$ cat src/rtl/lin_seq_pkg.sv
// lin_seq_pkg: shared types and reset-seed helper for the linear-recurrence generator.
package lin_seq_pkg;
    localparam int MAX_ORDER = 8;
    typedef enum logic [1:0] {IDLE, RUN, DONE} state_t;
    // Reset seed is 0,1,1,...: only hist[0] starts at zero.
    function automatic logic reset_term_lsb(int i);
        return i != 0;
    endfunction
endpackage

$ cat src/rtl/lin_seq_gen_if.sv
// lin_seq_gen_if: control, seed and term-stream signals of the sequence generator.
interface lin_seq_gen_if #(
    parameter int WIDTH = 32,
    parameter int ORDER = 2,
    parameter int CNT_W = 16
) ();
    logic                   load_i;
    logic [ORDER*WIDTH-1:0] seed_i;
    logic                   start_i;
    logic [CNT_W-1:0]       len_i;
    logic                   seq_ready_i;
    logic                   seq_valid_o;
    logic [WIDTH-1:0]       seq_o;
    logic [CNT_W-1:0]       idx_o;
    logic                   done_o;
    logic                   ovf_o;
    modport master (
        input  load_i, seed_i, start_i, len_i, seq_ready_i,
        output seq_valid_o, seq_o, idx_o, done_o, ovf_o
    );
    modport slave (
        output load_i, seed_i, start_i, len_i, seq_ready_i,
        input  seq_valid_o, seq_o, idx_o, done_o, ovf_o
    );
endinterface

$ cat src/rtl/lin_seq_adder.sv
// lin_seq_adder: masked sum of history taps with carry detect.
// `LIN_SEQ_GEN_SAT_EN clamps an overflowing sum to all-ones instead of wrapping.
module lin_seq_adder #(
    parameter int WIDTH = 32,
    parameter int ORDER = 2,
    parameter logic [ORDER-1:0] TAP_MASK = '1
) (
    input  logic [ORDER-1:0][WIDTH-1:0] hist,
    output logic [WIDTH-1:0]            sum,
    output logic                        ovf
);
    localparam int EW = WIDTH + $clog2(ORDER);
    logic [EW-1:0] acc;
    always_comb begin
        acc = '0;
        for (int i = 0; i < ORDER; i++)
            if (TAP_MASK[i]) acc = acc + EW'(hist[i]);
        ovf = |acc[EW-1:WIDTH];
`ifdef LIN_SEQ_GEN_SAT_EN
        sum = ovf ? {WIDTH{1'b1}} : acc[WIDTH-1:0];
`else
        sum = acc[WIDTH-1:0];
`endif
    end
endmodule

$ cat src/rtl/lin_seq_gen.sv
// lin_seq_gen: ORDER-deep linear-recurrence generator emitting len_i terms on a valid/ready stream.
// Optional `LIN_SEQ_GEN_SAT_EN saturates overflowing terms (handled in lin_seq_adder).
module lin_seq_gen
    import lin_seq_pkg::*;
#(
    parameter int WIDTH = 32,
    parameter int ORDER = 2,
    parameter logic [ORDER-1:0] TAP_MASK = '1,
    parameter int CNT_W = 16
) (
    input logic           clk,
    input logic           reset_n,
    lin_seq_gen_if.master bus
);
    state_t                      state, state_nx;
    logic [ORDER-1:0][WIDTH-1:0] hist;
    logic [CNT_W-1:0]            idx, len_q;
    logic                        ovf_q, accept, last, add_ovf;
    logic [WIDTH-1:0]            next_term;

    lin_seq_adder #(.WIDTH(WIDTH), .ORDER(ORDER), .TAP_MASK(TAP_MASK)) u_adder (
        .hist(hist),
        .sum (next_term),
        .ovf (add_ovf)
    );

    always_ff @(posedge clk) state <= !reset_n ? IDLE : state_nx;

    // load_i outranks start and accept, so it is tested before any state arc.
    always_comb begin
        accept   = state == RUN && bus.seq_ready_i;
        last     = idx == len_q - CNT_W'(1);
        state_nx = bus.load_i        ? IDLE :
                   state == IDLE     ? (bus.start_i ? (bus.len_i == '0 ? DONE : RUN) : IDLE) :
                   state == RUN      ? (accept && last ? DONE : RUN) :
                                       IDLE;
    end

    always_ff @(posedge clk) begin
        if (!reset_n) begin
            for (int i = 0; i < ORDER; i++) hist[i] <= {{(WIDTH-1){1'b0}}, reset_term_lsb(i)};
            idx   <= '0;
            len_q <= '0;
            ovf_q <= 1'b0;
        end else if (bus.load_i) begin
            hist  <= bus.seed_i;
            idx   <= '0;
            ovf_q <= 1'b0;
        end else begin
            if (state == IDLE && bus.start_i) begin
                len_q <= bus.len_i;
                idx   <= '0;
                ovf_q <= 1'b0;
            end
            if (accept) begin
                hist <= {next_term, hist[ORDER-1:1]};
                idx  <= idx + CNT_W'(1);
                if (add_ovf) ovf_q <= 1'b1;
            end
        end
    end

    assign bus.seq_valid_o = state == RUN;
    assign bus.done_o      = state == DONE;
    assign bus.seq_o       = hist[0];
    assign bus.idx_o       = idx;
    assign bus.ovf_o       = ovf_q;
endmodule
$ cat src/flat_wrapper.sv
// flat-port wrapper written by rule: the top's interface ports become plain ports
module lin_seq_gen_flat import lin_seq_pkg::*;
#(
    parameter int WIDTH = 32,
    parameter int ORDER = 2,
    parameter logic [ORDER-1:0] TAP_MASK = '1,
    parameter int CNT_W = 16
)
  (clk, reset_n, bus_load_i, bus_seed_i, bus_start_i, bus_len_i, bus_seq_ready_i, bus_seq_valid_o, bus_seq_o, bus_idx_o, bus_done_o, bus_ovf_o);
  lin_seq_gen_if #(.WIDTH(WIDTH), .ORDER(ORDER), .CNT_W(CNT_W)) bus_i ();
  input logic clk;
  input logic reset_n;
  input wire logic [$bits(bus_i.load_i)-1:0] bus_load_i;
  input wire logic [$bits(bus_i.seed_i)-1:0] bus_seed_i;
  input wire logic [$bits(bus_i.start_i)-1:0] bus_start_i;
  input wire logic [$bits(bus_i.len_i)-1:0] bus_len_i;
  input wire logic [$bits(bus_i.seq_ready_i)-1:0] bus_seq_ready_i;
  output wire logic [$bits(bus_i.seq_valid_o)-1:0] bus_seq_valid_o;
  output wire logic [$bits(bus_i.seq_o)-1:0] bus_seq_o;
  output wire logic [$bits(bus_i.idx_o)-1:0] bus_idx_o;
  output wire logic [$bits(bus_i.done_o)-1:0] bus_done_o;
  output wire logic [$bits(bus_i.ovf_o)-1:0] bus_ovf_o;
  assign bus_i.load_i = bus_load_i;
  assign bus_i.seed_i = bus_seed_i;
  assign bus_i.start_i = bus_start_i;
  assign bus_i.len_i = bus_len_i;
  assign bus_i.seq_ready_i = bus_seq_ready_i;
  assign bus_seq_valid_o = bus_i.seq_valid_o;
  assign bus_seq_o = bus_i.seq_o;
  assign bus_idx_o = bus_i.idx_o;
  assign bus_done_o = bus_i.done_o;
  assign bus_ovf_o = bus_i.ovf_o;
  lin_seq_gen #(.WIDTH(WIDTH), .ORDER(ORDER), .TAP_MASK(TAP_MASK), .CNT_W(CNT_W)) u_core (.clk(clk), .reset_n(reset_n), .bus(bus_i));
endmodule
$ cat config.mk
export PLATFORM = ihp-sg13g2
export DESIGN_NAME = lin_seq_gen_flat
export DESIGN_NICKNAME = d
export VERILOG_FILES = /design/src/rtl/lin_seq_pkg.sv /design/src/rtl/lin_seq_gen_if.sv /design/src/rtl/lin_seq_adder.sv /design/src/rtl/lin_seq_gen.sv /design/src/flat_wrapper.sv
export SDC_FILE = /design/constraint.sdc
export NUM_CORES = 1
export LEC_CHECK = 0
export ABC_CLOCK_PERIOD_IN_PS = 5450
export BUFFER_PORTS_ARGS = -buffer_cell sg13g2_buf_2
export CAP_MARGIN = 5
export CORE_ASPECT_RATIO = 1.5
export CORE_MARGIN = 22
export CORE_UTILIZATION = 30
export CTS_CLUSTER_SIZE = 8
export DETAILED_ROUTE_END_ITERATION = 6
export GPL_TIMING_DRIVEN = 0
export PLACE_DENSITY = 0.48
export SETUP_SLACK_MARGIN = 0.5
export SLEW_MARGIN = 20
export SYNTH_ARGS = -nofsm -noshare
export SYNTH_HDL_FRONTEND = slang
export SYNTH_HIERARCHICAL = 1
export SYNTH_SLANG_ARGS = --single-unit
$ cat constraint.sdc
create_clock -name clk -period 5.45 [get_ports clk]
set_clock_uncertainty 0.05 [all_clocks]
set_input_delay 1.09 -clock clk [delete_from_list [all_inputs] [get_ports clk]]
set_output_delay 1.09 -clock clk [all_outputs]
set_load 0.03 [all_outputs]
# Word level (Yosys, flattened, before mapping)
# Cells that the tools add are included.
totals:
  register_bits: 99
  input_bits: 85
  out_inout_bits: 51
  word_cells: 35
classes:
  add_sub_neg: 3
  eq_ne: 3
  n_mux: 12
  bitwise: 2
  reduce_logical: 9
ops:
  columns: ["operator", "n"]
  rows:
  - ["$mux 64", 2]
  - ["$add 32x32->33", 1]
  - ["$mux 16", 2]
  - ["$add 16x1->16 const B", 1]
  - ["$eq 16x16->1", 1]
  - ["$logic_not 16->1", 1]
  - ["$sub 16x1->16 const B", 1]
  - ["$mux 2", 5]
  - ["$reduce_bool 2->1", 2]
  - ["$logic_and 1x1->1", 3]
  - ["$mux 1", 3]
  - ["$eq 2x1->1 const B", 1]
  - ["$eq 2x2->1 const B", 1]
  - ["$logic_not 2->1", 1]
  - ["$not 1->1", 2]
  - ["$reduce_and 2->1", 1]
  - ["$reduce_or 2->1", 1]

# Longest topological paths before layout
# Gate-level depths: netlist of the first run.
depth:
  ltp_word: 6
  ltp_mapped: 17
  ltp_nobuf: 16

# By module
# Netlist of the first run, hierarchy kept.
by_module_without_submodules:
  columns: ["module", "instances", "cells_each", "area_each_um2", "seq_area_each_um2"]
  rows:
  - ["lin_seq_gen", 1, 715, 10381.8, 4849.9]
  - ["lin_seq_adder", 1, 247, 2618.0, 0.0]

# Least setup slack after synthesis of the first run
# OpenSTA, ideal clock, no wires.
synth_path:
  kind: "register -> register"
  startpoint: "reg u_core/hist[35] (netlist bit)"
  endpoint: "reg u_core/hist[63] (netlist bit)"
  setup_ns: 0.122
  arrival_time_ns: 2.008
  required_ns: 5.278
  setup_slack_ns: 3.271
  path_stages_with_launch: 17
  path_buffers: 0
  synth_period_minus_slack_ns: 2.179
  cell_sequence: "dfrbpq_1 xnor2_1 nor4_1 a221oi_1 and4_1 or4_1 and3_2 a221oi_1 a221oi_1 or3_1 a221oi_1 nor3_2 xnor2_1 nand2_1 a21oi_1 a21oi_1 nor2b_1"
synth_via:
  elab_chain_cells: 3
synth_lines:
  columns: ["item", "line", "rtl"]
  rows:
  - ["start, declared", "lin_seq_gen.sv:16", "logic [ORDER-1:0][WIDTH-1:0] hist;"]
  - ["start signal, assigned", "lin_seq_gen.sv:46", "hist <= bus.seed_i;"]
  - ["start signal, assigned", "lin_seq_gen.sv:56", "hist <= {next_term, hist[ORDER-1:1]};"]
  - ["$add 32x32->33", "lin_seq_adder.sv:17", "if (TAP_MASK[i]) acc = acc + EW'(hist[i]);"]
  - ["via u_core.next_term[31]", "lin_seq_gen.sv:19", "logic [WIDTH-1:0] next_term;"]
  - ["$mux 64", "lin_seq_gen.sv:55", "if (accept) begin"]
  - ["$mux 64", "lin_seq_gen.sv:45", "end else if (bus.load_i) begin"]
# The timed path passes the listed nets, and every way through them passes these cells. The select of a mux whose other input is x is not followed.
# A chain may end at the register's enable or synchronous reset.

# Worst setup path after layout of the first run
layout_path:
  startpoint: "reg u_core.hist (netlist bit u_core/bus.seq_o[5])"
  endpoint: "reg u_core/hist[57] (netlist bit)"
# The elaborated chain is that of the path after synthesis.

==> flow_summary.yaml, run 1 <==
outcome:
  outcome: "finished, violations left"
  violations: "max-fanout violations"
floorplanning:
  rows: 67
  start_util_pct: 30.3
  num_io_pins: 136
  fp.dieH_um: 299
  die_w_um: 214
  tap_cells: 0
  core_mm2: 0.0429
  die-area_mm2: 0.0640
timing:
  drv_fanout: 1
  setup_viol: 0
  worst_slew_pin_slew_ps: 440
  fin_crit_ps: 2700
  clock.fmax_mhz: 370
  slew_viol_final: 0
  rsz0062_at_grt: "false"
  finalHoldViolations: 0
  finalSetupTns_ps: 0
  slew_headroom_pct: 82.4
  fin_crit_sh_pct: 49.6
  fin_ws_ps: 2750
synth:
  ys_seq_area_share_pct: 37.3
  synthMuxAreaShare_pct: 3.27
  synth_comb_area_leader: "simple AND/OR/NAND/NOR gates"
  yosys_register_bits: 99
  synth_xor_area_share_pct: 8.93
  synth-compound-area-share_pct: 17.5
  synth_warnings: 5
  synth.avg_cell_area_um2: 13.5
  synth_simple_gate_area_share_pct: 26.7
  synthTopCellsByArea: "dfrbpq_1 (37%), a21oi_1 (11%), nand2_1 (9.2%)"
  synth_top_area_cell: "dfrbpq_1"
  synth_cell_types: 34
  netlist.area_leader.share_pct: 37.3
  synth_top_cells_by_count: "nand2_1 (164), a21oi_1 (163), dfrbpq_1 (99)"
  synth_area_mm2: 0.0130
  synth.most_common_cell: "nand2_1"
  ys.flop_type: "dfrbpq_1"
  synthCells: 962
drt:
  first_pass_iters: 5
  via_count: 7093
  wl_mm: 35.3
  drt_iter0_drc: 307
  vias_per_cell: 5.59
  wl_per_cell_um: 27.8
  drcViolationCount: 0
  drtAntennaViolNets: 0
run:
  max-cap-violations: 0
clocking:
  clk_root_buffer_cell: "buf_8"
  postCtsSetupBuffers: 0
  cts_buffer_depth: 2
  post_cts_resized: 0
  numCtsBuffers: 17
  cts.htree.levels: 4
  ctsHoldBuffers: 0
  cts_tree: "built"
  clock_sinks: 99
  clk_latency_ps: 310
  clk_pin_slew_ps: 30
place:
  routabilityCongestion: 0.511
  port_buffers: 133
  dp_hpwl_mm: 29.2
  pre_cts_ws_ps: 2790
  placed_cells_incl_taps: 1239
layout:
  multi_input_area_mm2: 0.00733
  nets: 1343
  area_growth_pct: 23.6
  diodes: 0
  instances_no_fill: 1269
  postLayoutCoreUtil_pct: 37.5
  seqCellArea_mm2: 0.00485
  fillers: 2931
  drive_gt1_share_pct: 13.0
setup_path:
  cp_cell_sequence: "xnor2_1, nor4_1, a221oi_1, and4_1, or4_1, nand3_1, a21o_2, o21ai_1, nand3_1, a21oi_2, o21ai_1, xnor2_1, nand2_1, a21oi_1, a21oi_1, nor2b_1"
  slowest_stage: "a221oi_1"
  cpPeakStageDelay_ps: 390
  cp.arrival_ps: 2830
  critical_path.top_delay_family: "compound AO/OA/AOI/OAI gates"
  crit_path_end_kind: "flop"
  cp_num_buf_inv: 0
  startpoint_type: "flop"
  cp.required_ps: 5580
  path_class: "flop to flop"
  worstPathMaxFanout: 5
power:
  power.leakage_nw: 1720
  pwr-share-comb_pct: 11.8
  power.density_mw_per_mm2: 123
  power_frac_seq_pct: 53.0
  internal_power_mw: 1.57
  p_switching_mw: 0.402
  netSwitchingFraction_pct: 20.4
  power_frac_clock_pct: 35.1
  irDropWorstVdd_mv: 1.16
global_route:
  antenna_found_initial: 0
  grt_max_degree: 17
  grt_pass1_vias: 6966
  track_usage_pct: 7.36
  grt_pass1_wl_mm: 51.1
  overflow: 0
worst_hold_path:
  hp-class: "flop to flop"
## tightest hold or removal path, delay by kind of cell (launching register included)
kind | cells | cell delay [ps]
DFF | 1 | 180
and+or+nand+nor | 1 | 40
AOI/OAI and AO/OA | 1 | 70
## layer usage
metal | global-route usage [%] | vias to the layer above | wire length (um)
Metal2 | 20.3 | 3124 | 20500
Metal1 | - | 3815 | -
Metal4 | 0.339 | 0 | 1460
Metal5 | 0 | - | 0
Metal3 | 9.96 | 154 | 13400
## worst paths after layout
path / from / cells after the start / end / slack [ps]
worst max register to register: u_core/bus.seq_o[5] / 16 / u_core/hist[57] / 2750
worst min-delay path: u_core/bus.ovf_o / 2 / u_core/bus.ovf_o / 270
worst max-delay path: u_core/bus.seq_o[5] / 16 / u_core/hist[57] / 2750
worst min register to register: u_core/bus.ovf_o / 2 / u_core/bus.ovf_o / 270
## flip-flops by register name (all words and copies together), names as in the netlist
register,cells
u_core/len_q,16
u_core/bus.seq_o,32
u_core/hist,32
u_core/state,2
u_core/bus.idx_o,16
u_core/bus.ovf_o,1
## cell usage in the layout (no fill, tap or decap), types with 6 or more instances in the layout
master	Yosys	routed
a21oi_1	163	163
dfrbpq_1	99	99
nor2_1	49	49
buf_16	0	16
inv_1	29	42
buf_1	86	132
buf_2	3	136
nor4_1	16	16
xor2_1	32	32
or2_1	6	6
a22oi_1	9	9
o21ai_1	37	37
xnor2_1	48	48
a221oi_1	10	10
mux2_1	19	19
and3_1	9	9
nand3_1	12	12
nand2_1	164	164
nand4_1	7	7
a21o_1	15	15
and2_1	26	26
tiehi	1	99
nand2b_1	8	8
nor3_1	14	14
nor2b_1	74	74
## final cells by class
cell class,count,area share [%]
Multi-Input combinational cell,744,45.6
Sequential cell,99,30.2
Timing Repair Buffer,179,9.58
Clock buffer,17,4.66
Tie cell,99,4.47
Buffer,89,4.05
Inverter,29,0.982
Clock inverter,13,0.440
## cell families after synthesis
logic type,count (synthesis)
compound gates,236
xor+xnor,80
buf+inv,118
flops,99
mux,23
other cells,1
simple gates,405
## power by group through the flow
stage / clock network (mW) / logic (mW) / registers [mW]
after detailed placement: 0 / 0.235 / 1.06
after CTS: 0.714 / 0.236 / 1.05
final: 0.694 / 0.234 / 1.05
after global routing: 0.740 / 0.260 / 1.05
after floorplan: 0 / 0.156 / 1.05
after global placement: 0 / 0.224 / 1.06
## through the flow
step	area [um2]	hold WS, ps	power (mW)
after floorplan	13700	307	1.20
after global placement	14900	252	1.28
after detailed placement	15300	262	1.29
after CTS	16100	272	2.00
after global routing	16100	309	2.05
final	16100	266	1.98
No activity file was read; power rests on OpenSTA's default activity.
==> inputs of run 2 (changes only) <==
--- a/config.mk
+++ b/config.mk
@@ -5,7 +5,8 @@
 export SDC_FILE = /design/constraint.sdc
 export NUM_CORES = 1
 export LEC_CHECK = 0
-export ABC_CLOCK_PERIOD_IN_PS = 5450
+export ABC_AREA = 1
+export ABC_CLOCK_PERIOD_IN_PS = 2300
 export BUFFER_PORTS_ARGS = -buffer_cell sg13g2_buf_2
 export CAP_MARGIN = 5
 export CORE_ASPECT_RATIO = 1.5
@@ -14,7 +15,7 @@
 export CTS_CLUSTER_SIZE = 8
 export DETAILED_ROUTE_END_ITERATION = 6
 export GPL_TIMING_DRIVEN = 0
-export PLACE_DENSITY = 0.48
+export PLACE_DENSITY = 0.5
 export SETUP_SLACK_MARGIN = 0.5
 export SLEW_MARGIN = 20
 export SYNTH_ARGS = -nofsm -noshare
==> constraint.sdc (replaced) <==
create_clock -name clk -period 2.3 [get_ports clk]
set_clock_uncertainty 0.05 [all_clocks]
set_input_delay 0.46 -clock clk [delete_from_list [all_inputs] [get_ports clk]]
set_output_delay 0.46 -clock clk [all_outputs]
set_load 0.03 [all_outputs]
==> flow_summary.yaml, run 2 <==
outcome:
  outcome: "finished, violations left"
  violations: "max-fanout violations, negative setup slack"
layout:
  layout_common_cells: "buf_1 (226), buf_2 (191), nand2_1 (120), a21oi_1 (118), inv_1 (117)"
  instances_no_fill: 1413
  postLayoutCoreUtil_pct: 41.8
  final_common_cell: "buf_1"
  diodes: 0
  fin_area_mm2: 0.0170
  area_growth_pct: 37.4
  drive_gt1_share_pct: 22.7
  nets: 1487
drt:
  drt_iter0_drc: 331
  wl_mm: 36.7
  wl_metal2_mm: 20.4
  drtAntennaViolNets: 0
  vias_per_cell: 5.25
  drcViolationCount: 0
  first_pass_iters: 4
  wl_metal3_mm: 13.9
  dr_wl_metal4_mm: 2.30
  via_count: 7417
  wl_per_cell_um: 26.0
timing:
  slew_headroom_pct: 87.4
  rsz0062_at_grt: "true"
  setup_viol: 20
  drv_fanout: 1
  fin_crit_sh_pct: 133
  clock.fmax_mhz: 326
  fin_crit_ps: 3070
  worst_slew_pin_slew_ps: 315
  fin_ws_ps: -765
  slew_viol_final: 0
  finalHoldViolations: 0
synth:
  synthCells: 940
  yosys_register_bits: 99
  synthTopCellsByArea: "dfrbpq_1 (39%), a21oi_1 (8.8%), nand2_1 (8.1%)"
  synth_top_area_cell: "dfrbpq_1"
  synth_area_mm2: 0.0123
  ys_seq_area_share_pct: 39.3
  synth_cell_types: 26
  synth_warnings: 5
  synth.most_common_cell: "nand2_1"
  netlist.area_leader.share_pct: 39.3
  synth.avg_cell_area_um2: 13.1
  synth_top_cells_by_count: "nand2_1 (137), a21oi_1 (120), inv_1 (107)"
  ys.flop_type: "dfrbpq_1"
setup_path:
  startpoint_type: "flop"
  worstPathMaxFanout: 4
  slowest_stage: "dfrbpq_2"
  cp.required_ps: 2430
  worst-r2r-setup-slack_ps: -770
  path_class: "flop to flop"
  critPathMostFrequentCell: "buf_1"
  cp.arrival_ps: 3190
  cpPeakStageDelay_ps: 200
  reg2reg_from: "u_core/bus.seq_o[1]"
  crit_path_end_kind: "flop"
  setup.worst_path.start: "u_core/bus.seq_o[1]"
worst_hold_path:
  min_from: "u_core/len_q[1]"
  hp-class: "flop to flop"
floorplanning:
  num_io_pins: 136
  fp.dieH_um: 292
  tap_cells: 0
  core_mm2: 0.0406
  die-area_mm2: 0.0613
  rows: 65
  die_w_um: 210
  start_util_pct: 30.4
global_route:
  grt_pass1_vias: 7289
  overflow: 0
  grt_max_degree: 17
  grt_pass1_wl_mm: 53.2
  antenna_found_initial: 0
  track_usage_pct: 7.97
place:
  dp_hpwl_mm: 28.0
  placed_area_mm2: 0.0146
  port_buffers: 133
  placed_cells_incl_taps: 1211
  routabilityCongestion: 0.538
clocking:
  clk_pin_slew_ps: 30
  cts.htree.levels: 4
  clk_latency_ps: 310
  ctsHoldBuffers: 0
  numCtsBuffers: 17
  clock_sinks: 99
  cts_buffer_depth: 2
  cts_tree: "built"
  clk_root_buffer_cell: "buf_8"
power:
  irDropWorstVdd_mv: 3.85
  power.leakage_nw: 1540
  total_power_mw: 4.90
  power.density_mw_per_mm2: 289
run:
  max-cap-violations: 0
run 2: cell types whose count changed after synthesis, moves of 25 or more:
cell and change:
inv_1 +78, nor2b_1 -62, nand2_2 +47, a21oi_1 -43
a22oi_1 +35, nand2_1 -27, and2_1 -25
run 2: final timing paths:
| path | to | depth (start not counted) |
|---|---|---|
| worst max-delay path | u_core/hist[38] | 37 |
| worst min register to register | u_core/len_q[1] | 2 |
| worst max register to register | u_core/hist[38] | 37 |
| worst min-delay path | u_core/len_q[1] | 2 |
run 2: critical path: cells and delay by family (launching register included):
kind / cells / cell delay [ps]
AO/OA/AOI/OAI: 2 / 140
flip-flops: 1 / 200
multiplexers: 1 / 120
XOR/XNOR: 2 / 220
AND/OR/NAND/NOR: 7 / 440
buffers and inverters: 25 / 1770
run 2: per-stage QoR:
step	setup slack [ps]	TNS [ps]	hold slack [ps]
finish	-765	-8610	255
global route	-885	-12050	264
CTS	-398	-3900	261
detailed placement	-529	-3500	247
global placement	-541	-2800	249
floorplan	-166	-356	226
run 2: power by group:
part	switching [mW]	total [mW]	internal (mW)
combinational	0.430	0.767	0.337
sequential	0.0553	2.50	2.45
clock	0.570	1.63	1.06
total	1.06	4.90	3.84
run 2: cell families after synthesis:
family                    after synthesis  share of synthesized area (%)
DFF                                    99                           39.3
other                                   1                         0.0588
and+or+nand+nor                       356                           24.5
buffers and inverters                 184                           9.29
xor gates and xnor gates               49                           5.76
AOI/OAI and AO/OA                     223                           17.0
muxes                                  28                           4.12
run 2: layout make-up:
| type | instances | area (um2) |
|---|---|---|
| Buffer | 75 | 564 |
| Multi-Input combinational cell | 656 | 6490 |
| Fill cell | 2663 | 23600 |
| Tie cell | 99 | 719 |
| Clock buffer | 17 | 749 |
| Sequential cell | 99 | 4870 |
| Clock inverter | 13 | 70.8 |
| Inverter | 109 | 602 |
| Timing Repair Buffer | 345 | 2890 |
run 2: per-layer routing:
| layer | share of wire (%) | GRT usage (%) |
|---|---|---|
| Metal4 | 6.3 | 1.19 |
| Metal2 | 56 | 21.3 |
| Metal3 | 38 | 10.8 |
| Metal5 | 0.0027 | 0 |
run 2: timing repair:
action | in CTS | in global routing
setup buffers | 134 | 38
gates resized for setup | 36 | 66
endpoints found under the setup margin | 64 | 60
pin swaps | 24 | 30
==> inputs of run 3 (changes only) <==
--- a/config.mk
+++ b/config.mk
@@ -9,13 +9,15 @@
 export ABC_CLOCK_PERIOD_IN_PS = 2300
 export BUFFER_PORTS_ARGS = -buffer_cell sg13g2_buf_2
 export CAP_MARGIN = 5
+export CELL_PAD_IN_SITES_DETAIL_PLACEMENT = 1
+export CELL_PAD_IN_SITES_GLOBAL_PLACEMENT = 1
 export CORE_ASPECT_RATIO = 1.5
 export CORE_MARGIN = 22
-export CORE_UTILIZATION = 30
+export CORE_UTILIZATION = 35
 export CTS_CLUSTER_SIZE = 8
 export DETAILED_ROUTE_END_ITERATION = 6
 export GPL_TIMING_DRIVEN = 0
-export PLACE_DENSITY = 0.5
+export PLACE_DENSITY = 0.71
 export SETUP_SLACK_MARGIN = 0.5
 export SLEW_MARGIN = 20
 export SYNTH_ARGS = -nofsm -noshare
==> flow_summary.yaml, run 3 (synthesized netlist as in run 2, its figures left out) <==
setup_path:
  slowest_stage: "dfrbpq_2"
  startpoint_type: "flop"
  cp_num_buf_inv: 29
  crit_path_end_kind: "flop"
  worstPathMaxFanout: 2
  path_class: "flop to flop"
  cpPeakStageDelay_ps: 190
  critPathMostFrequentCell: "buf_2"
  critical_path.top_delay_family: "buffers and inverters"
  cp.required_ps: 2420
  cp.arrival_ps: 3260
clocking:
  ctsHoldBuffers: 0
  numCtsBuffers: 17
  clk_latency_ps: 310
  cts_buffer_depth: 2
  cts_tree: "built"
  clock_sinks: 99
  clk_root_buffer_cell: "buf_8"
  clk_pin_slew_ps: 30
  cts.htree.levels: 4
drt:
  vias_per_cell: 5.44
  wl_mm: 39.4
  wl_per_cell_um: 27.7
  drt_iter0_drc: 422
  drtAntennaViolNets: 0
  first_pass_iters: 5
  drcViolationCount: 0
  via_count: 7751
power:
  irDropWorstVdd_mv: 6.50
  power.leakage_nw: 1030
  total_power_mw: 4.97
  power.density_mw_per_mm2: 289
floorplanning:
  start_util_pct: 35.6
  core_mm2: 0.0347
  fp.dieH_um: 274
  die-area_mm2: 0.0541
  rows: 60
  die_w_um: 197
  num_io_pins: 136
  tap_cells: 0
layout:
  seqCellArea_mm2: 0.00487
  area_growth_pct: 39.1
  layout_common_cells: "buf_1 (239), buf_2 (184), nand2_1 (120), inv_1 (116), a21oi_1 (114)"
  fillers: 2657
  multi_input_area_mm2: 0.00654
  nets: 1497
  instances_no_fill: 1425
  diodes: 0
  postLayoutCoreUtil_pct: 49.4
  drive_gt1_share_pct: 23.2
  final_common_cell: "buf_1"
timing:
  worst_slew_pin_slew_ps: 323
  fin_crit_sh_pct: 136
  fin_crit_ps: 3140
  clock.fmax_mhz: 319
  finalSetupTns_ps: -8270
  drv_fanout: 1
  slew_viol_final: 0
  rsz0062_at_grt: "true"
  slew_headroom_pct: 87.1
  holdWs_ps: 259
  fin_ws_ps: -837
  setup_viol: 18
  finalHoldViolations: 0
global_route:
  track_usage_pct: 9.47
  grtUsagemetal2_pct: 27.1
  grt_pass1_vias: 7695
  grt_use_metal3_pct: 12.2
  antenna_found_initial: 0
  grt_max_degree: 17
  top_usage_layer: "Metal2"
  metal4_usage_pct: 0.309
  overflow: 0
  grt_pass1_wl_mm: 56.7
worst_hold_path:
  hp-class: "flop to flop"
outcome:
  outcome: "finished, violations left"
  violations: "max-fanout violations, negative setup slack"
place:
  port_buffers: 133
  placed_cells_incl_taps: 1211
  dp_hpwl_mm: 28.9
  routabilityCongestion: 0.553
run:
  max-cap-violations: 0
run 3: path summary, 6_finish.rpt:
check | startpoint | endpoint | slack (ps) | depth (start not counted)
hold reg to reg | u_core/len_q[15] | u_core/len_q[15] | 260 | 2
setup / recovery | u_core/bus.seq_o[0] | u_core/hist[35] | -840 | 37
setup reg to reg | u_core/bus.seq_o[0] | u_core/hist[35] | -840 | 37
hold / removal | u_core/len_q[15] | u_core/len_q[15] | 260 | 2
run 3: final cells by class:
| class | count | area share [%] |
|---|---|---|
| Multi-Input combinational cell | 656 | 38.1 |
| Sequential cell | 99 | 28.4 |
| Timing Repair Buffer | 355 | 17.7 |
| Clock buffer | 19 | 4.45 |
| Tie cell | 99 | 4.18 |
| Inverter | 109 | 3.52 |
| Buffer | 75 | 3.29 |
| Clock inverter | 13 | 0.412 |
run 3: report_power, final:
group | switching (mW) | internal (mW)
Combinational | 0.456 | 0.348
Clock | 0.587 | 1.07
Sequential | 0.0572 | 2.45
Total | 1.10 | 3.87
run 3: worst min-delay path: stages, from the launching register on:
cell and delay (ps):
dfrbpq_1 190, inv_1 40, a21oi_1 50
run 3: repair_timing:
item | CTS | global route
setup endpoints to repair | 71 | 73
setup buffers | 130 | 52
pin swaps | 20 | 37
gates resized for setup | 30 | 87
run 3: per-layer routing:
metal	part of all wire [%]	vias up	routed length (um)
Metal5	0	-	0
Metal4	4.7	0	1860
Metal3	35	216	14000
Metal2	60	3551	23600
Metal1	-	3984	-
run 3: through the flow:
stage               cell area [um2]  worst slack (ps)
floorplan                     13100              -166
global placement              14300              -521
detailed placement            14600              -553
CTS                           16500              -356
global route                  17200              -942
finish                        17200              -837
